--- config.mk ---
export PLATFORM = asap7
export DESIGN_NAME = iommu_reg_to_axi_lite
export DESIGN_NICKNAME = d
export VERILOG_FILES = /design/src/rtl/iommu_reg_to_axi_lite.sv
export SDC_FILE = /design/constraint.sdc
export NUM_CORES = 1
export LEC_CHECK = 0
export BUFFER_PORTS_ARGS = -buffer_cell BUFx2_ASAP7_75t_R
export CORE_MARGIN = 1.5
export CORE_UTILIZATION = 50
export CORNER = TC
export DETAILED_ROUTE_END_ITERATION = 10
export PLACE_DENSITY = 0.83
export SLEW_MARGIN = 20
export SYNTH_ARGS = -nofsm -noshare
export SYNTH_HDL_FRONTEND = slang
export SYNTH_SLANG_ARGS = --single-unit
--- constraint.sdc ---
# times in ps, capacitances in fF
create_clock -name clk_i -period 390 [get_ports clk_i]
set_input_delay 39 -clock clk_i [delete_from_list [all_inputs] [get_ports clk_i]]
set_output_delay 39 -clock clk_i [all_outputs]
set_load 2 [all_outputs]
--- src/rtl/iommu_reg_to_axi_lite.sv ---
// RegIF initiator -> AXI4-Lite manager bridge.
// One transaction in flight; a response timeout answers the initiator with an
// error and then drains whatever the AXI side still owes before going idle.

package iommu_reg_to_axi_lite_pkg;
  localparam int unsigned AW = 64;
  localparam int unsigned DW = 64;
  localparam int unsigned SW = DW / 8;

  typedef struct packed {
    logic [AW-1:0] addr;
    logic [2:0]    prot;
  } axi_ax_t;

  typedef struct packed {
    logic [DW-1:0] data;
    logic [SW-1:0] strb;
  } axi_w_t;

  typedef struct packed {
    logic [1:0] resp;
  } axi_b_t;

  typedef struct packed {
    logic [DW-1:0] data;
    logic [1:0]    resp;
  } axi_r_t;

  typedef struct packed {
    axi_ax_t aw;
    logic    aw_valid;
    axi_w_t  w;
    logic    w_valid;
    logic    b_ready;
    axi_ax_t ar;
    logic    ar_valid;
    logic    r_ready;
  } axi_lite_req_t;

  typedef struct packed {
    logic   aw_ready;
    logic   w_ready;
    axi_b_t b;
    logic   b_valid;
    logic   ar_ready;
    axi_r_t r;
    logic   r_valid;
  } axi_lite_rsp_t;

  typedef struct packed {
    logic [AW-1:0] addr;
    logic          write;
    logic [DW-1:0] wdata;
    logic [SW-1:0] wstrb;
    logic          valid;
  } reg_req_t;

  typedef struct packed {
    logic [DW-1:0] rdata;
    logic          error;
    logic          ready;
  } reg_rsp_t;
endpackage

module iommu_reg_to_axi_lite #(
  parameter int unsigned ADDR_WIDTH     = 64,
  parameter int unsigned DATA_WIDTH     = 64,
  parameter int unsigned TIMEOUT_CYCLES = 1024,
  parameter type axi_lite_req_t = iommu_reg_to_axi_lite_pkg::axi_lite_req_t,
  parameter type axi_lite_rsp_t = iommu_reg_to_axi_lite_pkg::axi_lite_rsp_t,
  parameter type reg_req_t      = iommu_reg_to_axi_lite_pkg::reg_req_t,
  parameter type reg_rsp_t      = iommu_reg_to_axi_lite_pkg::reg_rsp_t
) (
  input  logic          clk_i,
  input  logic          rst_ni,
  input  reg_req_t      reg_req_i,
  output reg_rsp_t      reg_rsp_o,
  output axi_lite_req_t axi_lite_req_o,
  input  axi_lite_rsp_t axi_lite_rsp_i,
  output logic          busy_o
);

  localparam int unsigned STRB_WIDTH = DATA_WIDTH / 8;
  localparam int unsigned CNT_W      = (TIMEOUT_CYCLES > 1) ? $clog2(TIMEOUT_CYCLES) : 1;
  localparam logic [CNT_W-1:0] TO_LAST =
    CNT_W'((TIMEOUT_CYCLES > 0) ? TIMEOUT_CYCLES - 1 : 0);
  localparam logic [1:0] RESP_OKAY = 2'b00;

  typedef enum logic [2:0] {
    IDLE, WR_REQ, WR_RESP, RD_REQ, RD_RESP, RESP, DRAIN
  } state_t;

  state_t           state;
  logic [CNT_W-1:0] cnt;
  logic             is_wr;
  logic             rsp_pend;  // AXI response still owed after a timeout
  logic             drain_q;   // leave RESP through DRAIN

  logic aw_hs, w_hs, ar_hs, b_hs, r_hs;
  logic aw_left, w_left, ar_left;
  logic tmo, rsp_done;

  assign aw_hs   = axi_lite_req_o.aw_valid & axi_lite_rsp_i.aw_ready;
  assign w_hs    = axi_lite_req_o.w_valid  & axi_lite_rsp_i.w_ready;
  assign ar_hs   = axi_lite_req_o.ar_valid & axi_lite_rsp_i.ar_ready;
  assign b_hs    = axi_lite_req_o.b_ready  & axi_lite_rsp_i.b_valid;
  assign r_hs    = axi_lite_req_o.r_ready  & axi_lite_rsp_i.r_valid;
  // request channels still not accepted after this edge
  assign aw_left = axi_lite_req_o.aw_valid & ~axi_lite_rsp_i.aw_ready;
  assign w_left  = axi_lite_req_o.w_valid  & ~axi_lite_rsp_i.w_ready;
  assign ar_left = axi_lite_req_o.ar_valid & ~axi_lite_rsp_i.ar_ready;

  assign tmo      = (TIMEOUT_CYCLES != 0) && (cnt == TO_LAST);
  // a response landing on the expiry cycle wins over the timeout
  assign rsp_done = ((state == WR_RESP) && b_hs) || ((state == RD_RESP) && r_hs);

  // Transaction FSM; every output is a register written here.
  always_ff @(posedge clk_i or negedge rst_ni) begin
    if (!rst_ni) begin
      state          <= IDLE;
      cnt            <= '0;
      is_wr          <= 1'b0;
      rsp_pend       <= 1'b0;
      drain_q        <= 1'b0;
      axi_lite_req_o <= '0;
      reg_rsp_o      <= '0;
      busy_o         <= 1'b0;
    end else begin
      // each request channel drops only on its own handshake, in any state
      if (aw_hs) axi_lite_req_o.aw_valid <= 1'b0;
      if (w_hs)  axi_lite_req_o.w_valid  <= 1'b0;
      if (ar_hs) axi_lite_req_o.ar_valid <= 1'b0;

      case (state)
        IDLE: begin
          if (reg_req_i.valid) begin
            cnt                   <= '0;
            is_wr                 <= reg_req_i.write;
            busy_o                <= 1'b1;
            axi_lite_req_o.aw.addr <= ADDR_WIDTH'(reg_req_i.addr);
            axi_lite_req_o.ar.addr <= ADDR_WIDTH'(reg_req_i.addr);
            axi_lite_req_o.w.data  <= DATA_WIDTH'(reg_req_i.wdata);
            axi_lite_req_o.w.strb  <= STRB_WIDTH'(reg_req_i.wstrb);
            if (reg_req_i.write) begin
              axi_lite_req_o.aw_valid <= 1'b1;
              axi_lite_req_o.w_valid  <= 1'b1;
              state                   <= WR_REQ;
            end else begin
              axi_lite_req_o.ar_valid <= 1'b1;
              state                   <= RD_REQ;
            end
          end
        end

        WR_REQ, WR_RESP, RD_REQ, RD_RESP: begin
          if (rsp_done) begin
            reg_rsp_o.ready        <= 1'b1;
            reg_rsp_o.error        <= is_wr ? (axi_lite_rsp_i.b.resp != RESP_OKAY)
                                            : (axi_lite_rsp_i.r.resp != RESP_OKAY);
            reg_rsp_o.rdata        <= is_wr ? '0 : axi_lite_rsp_i.r.data;
            axi_lite_req_o.b_ready <= 1'b0;
            axi_lite_req_o.r_ready <= 1'b0;
            drain_q                <= 1'b0;
            state                  <= RESP;
          end else if (tmo) begin
            // answer now, remember the AXI side still owes us a response
            reg_rsp_o.ready <= 1'b1;
            reg_rsp_o.error <= 1'b1;
            reg_rsp_o.rdata <= '0;
            rsp_pend        <= 1'b1;
            drain_q         <= 1'b1;
            state           <= RESP;
          end else begin
            cnt <= cnt + 1'b1;
            if ((state == WR_REQ) && !aw_left && !w_left) begin
              axi_lite_req_o.b_ready <= 1'b1;
              state                  <= WR_RESP;
            end
            if ((state == RD_REQ) && ar_hs) begin
              axi_lite_req_o.r_ready <= 1'b1;
              state                  <= RD_RESP;
            end
          end
        end

        RESP: begin
          reg_rsp_o.ready <= 1'b0;
          if (b_hs) begin axi_lite_req_o.b_ready <= 1'b0; rsp_pend <= 1'b0; end
          if (r_hs) begin axi_lite_req_o.r_ready <= 1'b0; rsp_pend <= 1'b0; end
          if (drain_q) begin
            state <= DRAIN;
          end else begin
            state  <= IDLE;
            busy_o <= 1'b0;
          end
        end

        DRAIN: begin
          if (b_hs) begin axi_lite_req_o.b_ready <= 1'b0; rsp_pend <= 1'b0; end
          if (r_hs) begin axi_lite_req_o.r_ready <= 1'b0; rsp_pend <= 1'b0; end
          // open the response channel once its request side has gone through
          if (rsp_pend && is_wr && !aw_left && !w_left && !axi_lite_req_o.b_ready)
            axi_lite_req_o.b_ready <= 1'b1;
          if (rsp_pend && !is_wr && !ar_left && !axi_lite_req_o.r_ready)
            axi_lite_req_o.r_ready <= 1'b1;
          if (!aw_left && !w_left && !ar_left && (!rsp_pend || b_hs || r_hs)) begin
            drain_q <= 1'b0;
            state   <= IDLE;
            busy_o  <= 1'b0;
          end
        end

        default: begin
          state  <= IDLE;
          busy_o <= 1'b0;
        end
      endcase
    end
  end

endmodule
Word level (Yosys, flattened, before mapping)
Cells that the tools add are included.

Add/sub/neg operators: 1. Multipliers: 0. Divide/modulo/power cells: 0. $lt $le $gt $ge: 0. Equality and inequality tests: 19. Shift operators: 0. Mux-type cells: 51. Bitwise operators: 12. Reductions and logical operators: 46.

Operators by type and width (number): 74-bit 2-to-1 mux (2); 66-bit 2-to-1 mux (2); 64-bit 2-to-1 mux (1); 10-bit 2-to-1 mux (3); 1-bit 2-to-1 mux (27); 3-bit 2-to-1 mux (7); 10-bit one-hot mux with 2 select lines (1); 1-bit logical AND (15); 2-bit nonzero test (7); 2-bit inequality test (second input constant) (6); 3-bit inequality test (second input constant) (4); 3-bit one-hot mux with 4 select lines (1); 3-bit AND reduction (4); 4-bit AND reduction (3); 10-bit by 1-bit adder with 10-bit output (second input constant) (1); 10-bit equality test (second input constant) (1); 3-bit equality test (second input constant) (3); 1-bit bitwise AND (8); 1-bit zero test (7); 3-bit by 2-bit equality test with 1-bit output (second input constant) (2); 1-bit one-hot mux with 2 select lines (3); 1-bit one-hot mux with 3 select lines (2); 2-bit AND reduction (3); 5-bit inequality test (second input constant) (1); other kinds (10) (15).

Bits in registers: 224. Latch bits: 0. Memory bits (writable): 0. Bits in read-only memories: 0. Input bits: 213. Output and inout port bits: 278. Word-level logic and storage cells: 146. Memories: 0.

Longest topological paths before layout
Gate-level depths: netlist (run 1).

Word-level depth: 10. Gate-level depth with buffers: 8. Mapped depth without buffers: 6.

Worst setup path after synthesis (run 1)
Ideal clock, no wire load.

Kind: register to register. From: register cnt[1]. To: register cnt[8]. Library setup time: 18.9 ps. Arrival: 327.3 ps. Data required time: 371.1 ps. Slack: 43.8 ps. Stages on the path, launching flop included: 7. Path buffers: 0. Clock period less this slack: 346.2 ps. Path through: DFFASRHQNx1 -> OR4x1 -> OR5x1 -> OA211x2 -> AOI22x1 -> AO21x1 -> OA21x2.

Cells in the longest elaborated chain, start to end: 4. Elaborated cells between the ends (all ways): 7. Classes of those cells: add/sub: 1; eq/ne: 2; mux: 3; reduce/logical: 1.

Ends and longest elaborated chain: from (decl) (RTL line 94) `logic [CNT_W-1:0] cnt;`; from (signal assigned) (RTL line 174) `cnt <= cnt + 1'b1;`; 10-bit by 1-bit adder with 10-bit output (RTL line 174); 10-bit 2-to-1 mux (RTL line 165) `end else if (tmo) begin`; 10-bit 2-to-1 mux (RTL line 156) `if (rsp_done) begin`; 10-bit one-hot mux with 2 select lines (RTL line 134) `case (state)`.

Parallel ways exist; a longest one is shown, timed or not. The select of a mux whose other input is x is not followed. A chain may end at the register's enable or synchronous reset.

Worst setup path in the final report (run 1)
From: register state[1]. To: register axi_lite_req_o[0] (netlist bit).

Cells in the longest elaborated chain, start to end: 5. Elaborated cells between the ends (all ways): 17. Classes of those cells: eq/ne: 8; mux: 2; reduce/logical: 7.

Ends and longest elaborated chain: from (decl) (RTL line 93) `state_t state;`; from (signal assigned) (RTL line 120) `state <= IDLE;`; from (signal assigned) (RTL line 147) `state <= WR_REQ;`; from (signal assigned) (RTL line 150) `state <= RD_REQ;`; 3-bit by 2-bit equality test with 1-bit output / 3-bit equality test (equally long branches) (RTL line 115, 134); 1-bit logical AND (RTL line 115) `assign rsp_done = ((state == WR_RESP) && b_hs) || ((state == RD_RESP) && r_hs);`; 1-bit logical OR (RTL line 115); 3-bit inequality test (no source line) / 1-bit 2-to-1 mux (equally long branches); 3-bit AND reduction (no source line) / 1-bit one-hot mux with 3 select lines (equally long branches); to (decl) (RTL line 78) `output axi_lite_req_t axi_lite_req_o,`.

Parallel ways exist; a longest one is shown, timed or not.

==> flow_summary.ini, run 1 <==
[outcome]
status = finished, violations left
violations = max-slew violations

[synth]
ys_warn_count = 1
ys_seq_area_frac = 0.571
syn_area_um2 = 149
synth_cells = 1050
synth_cell_types = 28
ys_ff_latch = 224
async_flop_share = 1.00
yosys_most_used_dff = DFFASRHQNx1
syn_area_per_cell_um2 = 0.142

[placement]
io_buffers = 484
placed_area_um2 = 189
dpl.hpwl_um = 3320
dp.cells = 1764
gp_congestion = 0.591
post-place-ws_ps = 30.9

[critical_path]
r2r-end = axi_lite_req_o[0]
path_delay_family = buffers and inverters
crit_start = state[1]
critPathArrivalTime_ps = 466
path_class = reg2reg
crit_chain = INVx1, AND4x1, OA21x2, BUFx3, INVx1, NAND2x1, AOI22x1, BUFx2
r2r_cells = 8
crit_buf_inv = 4
start_kind = flop
cpMaxStageDelayCell = DFFASRHQNx1
reg2reg_from = state[1]
crit_path_end_kind = flop
crit_required_ps = 484
critical_path_peak_fanout = 67
r2r_setup_slack_ps = 18
timing.critical_path.mode_cell = INVx1
crit_path_max_incr_delay_ps = 85

[layout]
nets = 2370
area_delta_synth_final_pct = 56.1
layout-drive-gt1-share = 0.491
seq_area_um2 = 84.9
stdcell_count = 2297
post-route-util = 0.792
layout_common_cells = BUFx2, INVx1, DFFASRHQNx1, TIEHIx1, AO21x1
finish.instance_area_um2 = 232
insertedDiodeCount = 0
multi_input_area_um2 = 43.6
fillCellCount = 961
layout_commonest_cell = BUFx2

[floorplanning]
core_area_um2 = 293
io_pins = 491
die_area_um2 = 410
die_w_um = 20.2
num_rows = 63
start_util = 0.508
die_y_um = 20.2

[timing]
slew_viol_final = 19
slew_headroom = -0.0226
hold_viol = 0
fin_skew_ps = 6.30
worst_pin_slew_ps = 327
whs_ps = 4.08
fin_crit_sh = 0.955
clock.fmax_mhz = 2690
tns_ps = 0
setup_ws_ps = 17.7
finalCriticalPeriod_ps = 372
rsz0062_at_grt = no
setup_viol = 0

[clocking]
cts_buffer_depth = 3
cts_buffers = 27
cts_tree = done
root_buffer = BUFx4
htreeDepth = 1
cts_sinks = 224
path_clk_slew_ps = 16
clk_latency_ps = 100

[worst_hold_path]
hold_class = in2reg
min_to = axi_lite_req_o[116]
holdPathStages = 5
min_from = reg_req_i[46]

[pwr]
power.clock.fraction = 0.144
swShare = 0.396
intPower_mw = 2.31
p_leak_nw = 164
p_switching_mw = 1.51
ir_worst_vdd_v = 0.00749
power_mw = 3.82
power.share.combinational = 0.538
p_per_area_mw_per_mm2 = 16500
seqPwrFrac = 0.318

[global_routing]
overflow = 0
grt_pass1_wl_um = 7970
grt_pass1_vias = 14021
track_usage = 0.153
grt_max_degree = 139

[route]
drtAntennaViolNets = 0
vias = 16412
drt_iter0_drc = 524
drc_errors = 0
wire_per_inst_um = 2.65
postRouteWirelength_um = 6080
first_pass_iters = 4
vias_per_cell = 7.14

[flow_run]
maxCapViolCount = 0
worst min-delay path, stage by stage:
cell and delay [ps]:
BUFx2 15, BUFx2 17, BUFx2 17, AND3x1 15
AO21x1 17
power by group through the flow:
stage	combinational, mW	sequential [mW]	clock, mW
after floorplan	1.26	1.19	0
after global placement	1.73	1.20	0
after detailed placement	1.75	1.21	0
after CTS	1.93	1.20	0.540
after global routing	2.11	1.22	0.567
final	2.06	1.22	0.549
sequential cells by signal (all words and copies together) (netlist names):
| name | cells |
|---|---|
| busy_o | 1 |
| rsp_pend | 1 |
| is_wr | 1 |
| reg_rsp_o | 66 |
| axi_lite_req_o | 141 |
| drain_q | 1 |
| state | 3 |
| cnt | 10 |
logic make-up after synthesis:
family / share of synthesized area
other cells: 0.000588
flops: 0.571
compound gates: 0.170
buf+inv: 0.136
simple gates: 0.121
xor+xnor: 0.00108
how the worst max path moves through the flow:
stage                         to  cells after the start
3_5_place_dp       reg_rsp_o[53]                      6
5_1_grt        axi_lite_req_o[0]                      8
3_3_place_gp       reg_rsp_o[55]                      6
4_1_cts            reg_rsp_o[49]                      7
6_report       axi_lite_req_o[0]                      8
2_1_floorplan             cnt[8]                      6
area by class of cell:
type,instances,area share
Multi-Input combinational cell,457,0.188
Timing Repair Buffer,990,0.317
Tie cell,230,0.0433
Sequential cell,224,0.366
Clock buffer,42,0.0274
Tap cell,126,0.0158
Inverter,227,0.0428
Clock inverter,1,0.000314
cell usage after synthesis (3+ instances only):
master / n / share of area
OR5x1: 5 / 0.0039
AND4x1: 4 / 0.0027
OA21x2: 15 / 0.010
INVx1: 227 / 0.067
OR3x1: 12 / 0.0071
NOR2x1: 6 / 0.0035
AO21x1: 148 / 0.087
AO32x1: 66 / 0.052
AND2x2: 6 / 0.0035
AND3x1: 142 / 0.084
DFFASRHQNx1: 224 / 0.57
OAI21x1: 10 / 0.0078
OA211x2: 3 / 0.0024
AOI21x1: 3 / 0.0024
AOI22x1: 4 / 0.0039
NAND2x1: 11 / 0.0065
BUFx2: 140 / 0.069
OR4x1: 7 / 0.0048
OR2x2: 8 / 0.0047
what timing repair did:
| item | in CTS | in global routing |
|---|---|---|
| hold endpoints to repair | 315 | 63 |
| setup endpoints to repair | 0 | 46 |
| setup buffers | 0 | 3 |
| hold buffers | 362 | 123 |
metal layers:
layer  track usage  up-vias  wire length, µm
M4          0.0813      457             1130
M7               0        -                0
M1               -     5367                -
M5          0.0610        6              494
M6               0        0                0
M3           0.320     2316             2970
M2           0.289     8266             1490
No activity file was read; power rests on OpenSTA's default activity.
==> inputs of run 2 (changes only) <==
--- a/config.mk
+++ b/config.mk
@@ -10,7 +10,7 @@
 export CORE_UTILIZATION = 50
 export CORNER = TC
 export DETAILED_ROUTE_END_ITERATION = 10
-export PLACE_DENSITY = 0.83
+export PLACE_DENSITY = 0.8
 export SLEW_MARGIN = 20
 export SYNTH_ARGS = -nofsm -noshare
 export SYNTH_HDL_FRONTEND = slang
==> run 2 against run 1 <==
  * The flow finishes with violations (negative setup slack)
  * Design area rose by 0.12%
  * Die area did not move
  * Register-to-register slack got worse by 20 ps
  * First-iteration DRC count rose by 12%
  * Maximum frequency fell by 5.1%
  * Core utilization rose by 0.094 points
  * Clock-buffer cell count rose by 5
  * Critical path depth fell by 2
  * Worst setup slack got worse by 20 ps
  * Non-clock buffer count fell by 1
  * Total power barely moved
  * Critical path type unchanged
  * Largest cell class unchanged
==> flow_summary.ini, run 2 (same netlist as run 1, synthesis figures left out) <==
[timing]
whs_ps = 2.21
rsz0062_at_grt = no
worst_pin_slew_ps = 212
finalCriticalPeriod_ps = 392
setup_ws_ps = -2.46
fin_crit_sh = 1.01
hold_viol = 0
fin_skew_ps = 6.34
slew_viol_final = 0
clock.fmax_mhz = 2550
setup_viol = 1
slew_headroom = 0.336

[critical_path]
crit_path_max_incr_delay_ps = 86
path_class = reg2reg
start_kind = flop
cpMaxStageDelayCell = DFFASRHQNx1
crit_path_end_kind = flop
crit_start = state[0]
crit_chain = AND3x1, BUFx10, BUFx24, AND2x2, AO21x1, BUFx2
crit_required_ps = 473
r2r_cells = 6
critPathArrivalTime_ps = 475
critical_path_peak_fanout = 102
r2r_setup_slack_ps = -2
reg2reg_from = state[0]
r2r-end = axi_lite_req_o[1]

[clocking]
root_buffer = BUFx4
cts_sinks = 224
cts_tree = done
cts_buffer_depth = 3
path_clk_slew_ps = 16
clk_latency_ps = 98
htreeDepth = 1
cts_buffers = 26

[route]
route.m4.wl_um = 1110
drc_errors = 0
vias = 16025
drtAntennaViolNets = 0
wl_m2_um = 1480
vias_per_cell = 6.97
wire_per_inst_um = 2.56
route.top_layer_used = M5
postRouteWirelength_um = 5880
drt_iter0_drc = 587
first_pass_iters = 5
wl_m3_um = 2850

[floorplanning]
die_w_um = 20.2
io_pins = 491
start_util = 0.508
die_area_um2 = 410
die_y_um = 20.2
num_rows = 63
core_area_um2 = 293

[outcome]
violations = negative setup slack
status = finished, violations left

[worst_hold_path]
min_from = reg_req_i[73]
holdPathStages = 4
min_to = is_wr
hold_class = in2reg

[layout]
stdcell_count = 2299
largest_register = axi_lite_req_o
seq_area_um2 = 84.9
largest_reg_flops = 141
multi_input_area_um2 = 43.4
insertedDiodeCount = 0
layout-drive-gt1-share = 0.492
layout_common_cells = BUFx2, INVx1, DFFASRHQNx1, TIEHIx1, AO21x1
layout_commonest_cell = BUFx2
area_delta_synth_final_pct = 56.3
nets = 2367
top_regs = axi_lite_req_o (141), reg_rsp_o (66), cnt (10)
fillCellCount = 1006

[global_routing]
track_usage = 0.153
grt_pass1_vias = 14058
grt_max_degree = 139
overflow = 0
grt_pass1_wl_um = 7970

[placement]
dpl.hpwl_um = 3290
io_buffers = 484
post-place-ws_ps = 33.2
dp.cells = 1762
gp_congestion = 0.583

[pwr]
p_per_area_mw_per_mm2 = 16500
p_leak_nw = 165
ir_worst_vdd_v = 0.00820

[flow_run]
maxCapViolCount = 0
## run 2: area by class of cell
cell class	count	area share
tie cells	230	0.0433
repair buffers	989	0.317
multi-input cells	456	0.187
inverters	227	0.0427
flip-flops and latches	224	0.365
clock buffers	47	0.0293
well taps	126	0.0158
## run 2: worst max-delay path by stage
| stage | to | slack (ps) | cells after the start |
|---|---|---|---|
| after floorplan | cnt[8] | 44 | 6 |
| after global placement | cnt[8] | 39 | 6 |
| after detailed placement | cnt[8] | 33 | 6 |
| after CTS | cnt[8] | 28 | 6 |
| after global routing | reg_rsp_o[4] | 16 | 7 |
| final | axi_lite_req_o[1] | -2 | 6 |
## run 2: routing by layer
metal  vias up  global-route usage
M2        8099               0.303
M3        2193               0.308
M7           -                   0
M6           0                   0
M1        5364                   -
M5           0              0.0657
M4         369              0.0779
## run 2: repair_timing
item / 4_1_cts / 5_1_grt
hold endpoints to repair: 272 / 64
setup buffers: 0 / 0
hold buffers: 363 / 126
## run 2: worst max-delay path, delay by kind of cell (launching register included)
family	cells	cell delay (ps)
flops	1	86
compound gates	1	23
buf+inv	3	89
simple gates	2	100
## run 2: power by group
group          switching [mW]  leakage, nW  internal [mW]
sequential              0.128         37.3           1.08
combinational            1.12          119          0.928
clock                   0.246         8.88          0.320
total                    1.49          165           2.33
## run 2: metrics by stage
stage | setup TNS [ps] | instance area (µm²) | power, mW | utilization
after global placement | 0 | 189 | 2.94 | 0.646
after floorplan | 0 | 159 | 2.45 | -
after detailed placement | 0 | 189 | 2.96 | 0.646
final | -2.46 | 232 | 3.82 | 0.793
after global routing | 0 | 232 | 3.91 | 0.793
after CTS | 0 | 223 | 3.68 | 0.760
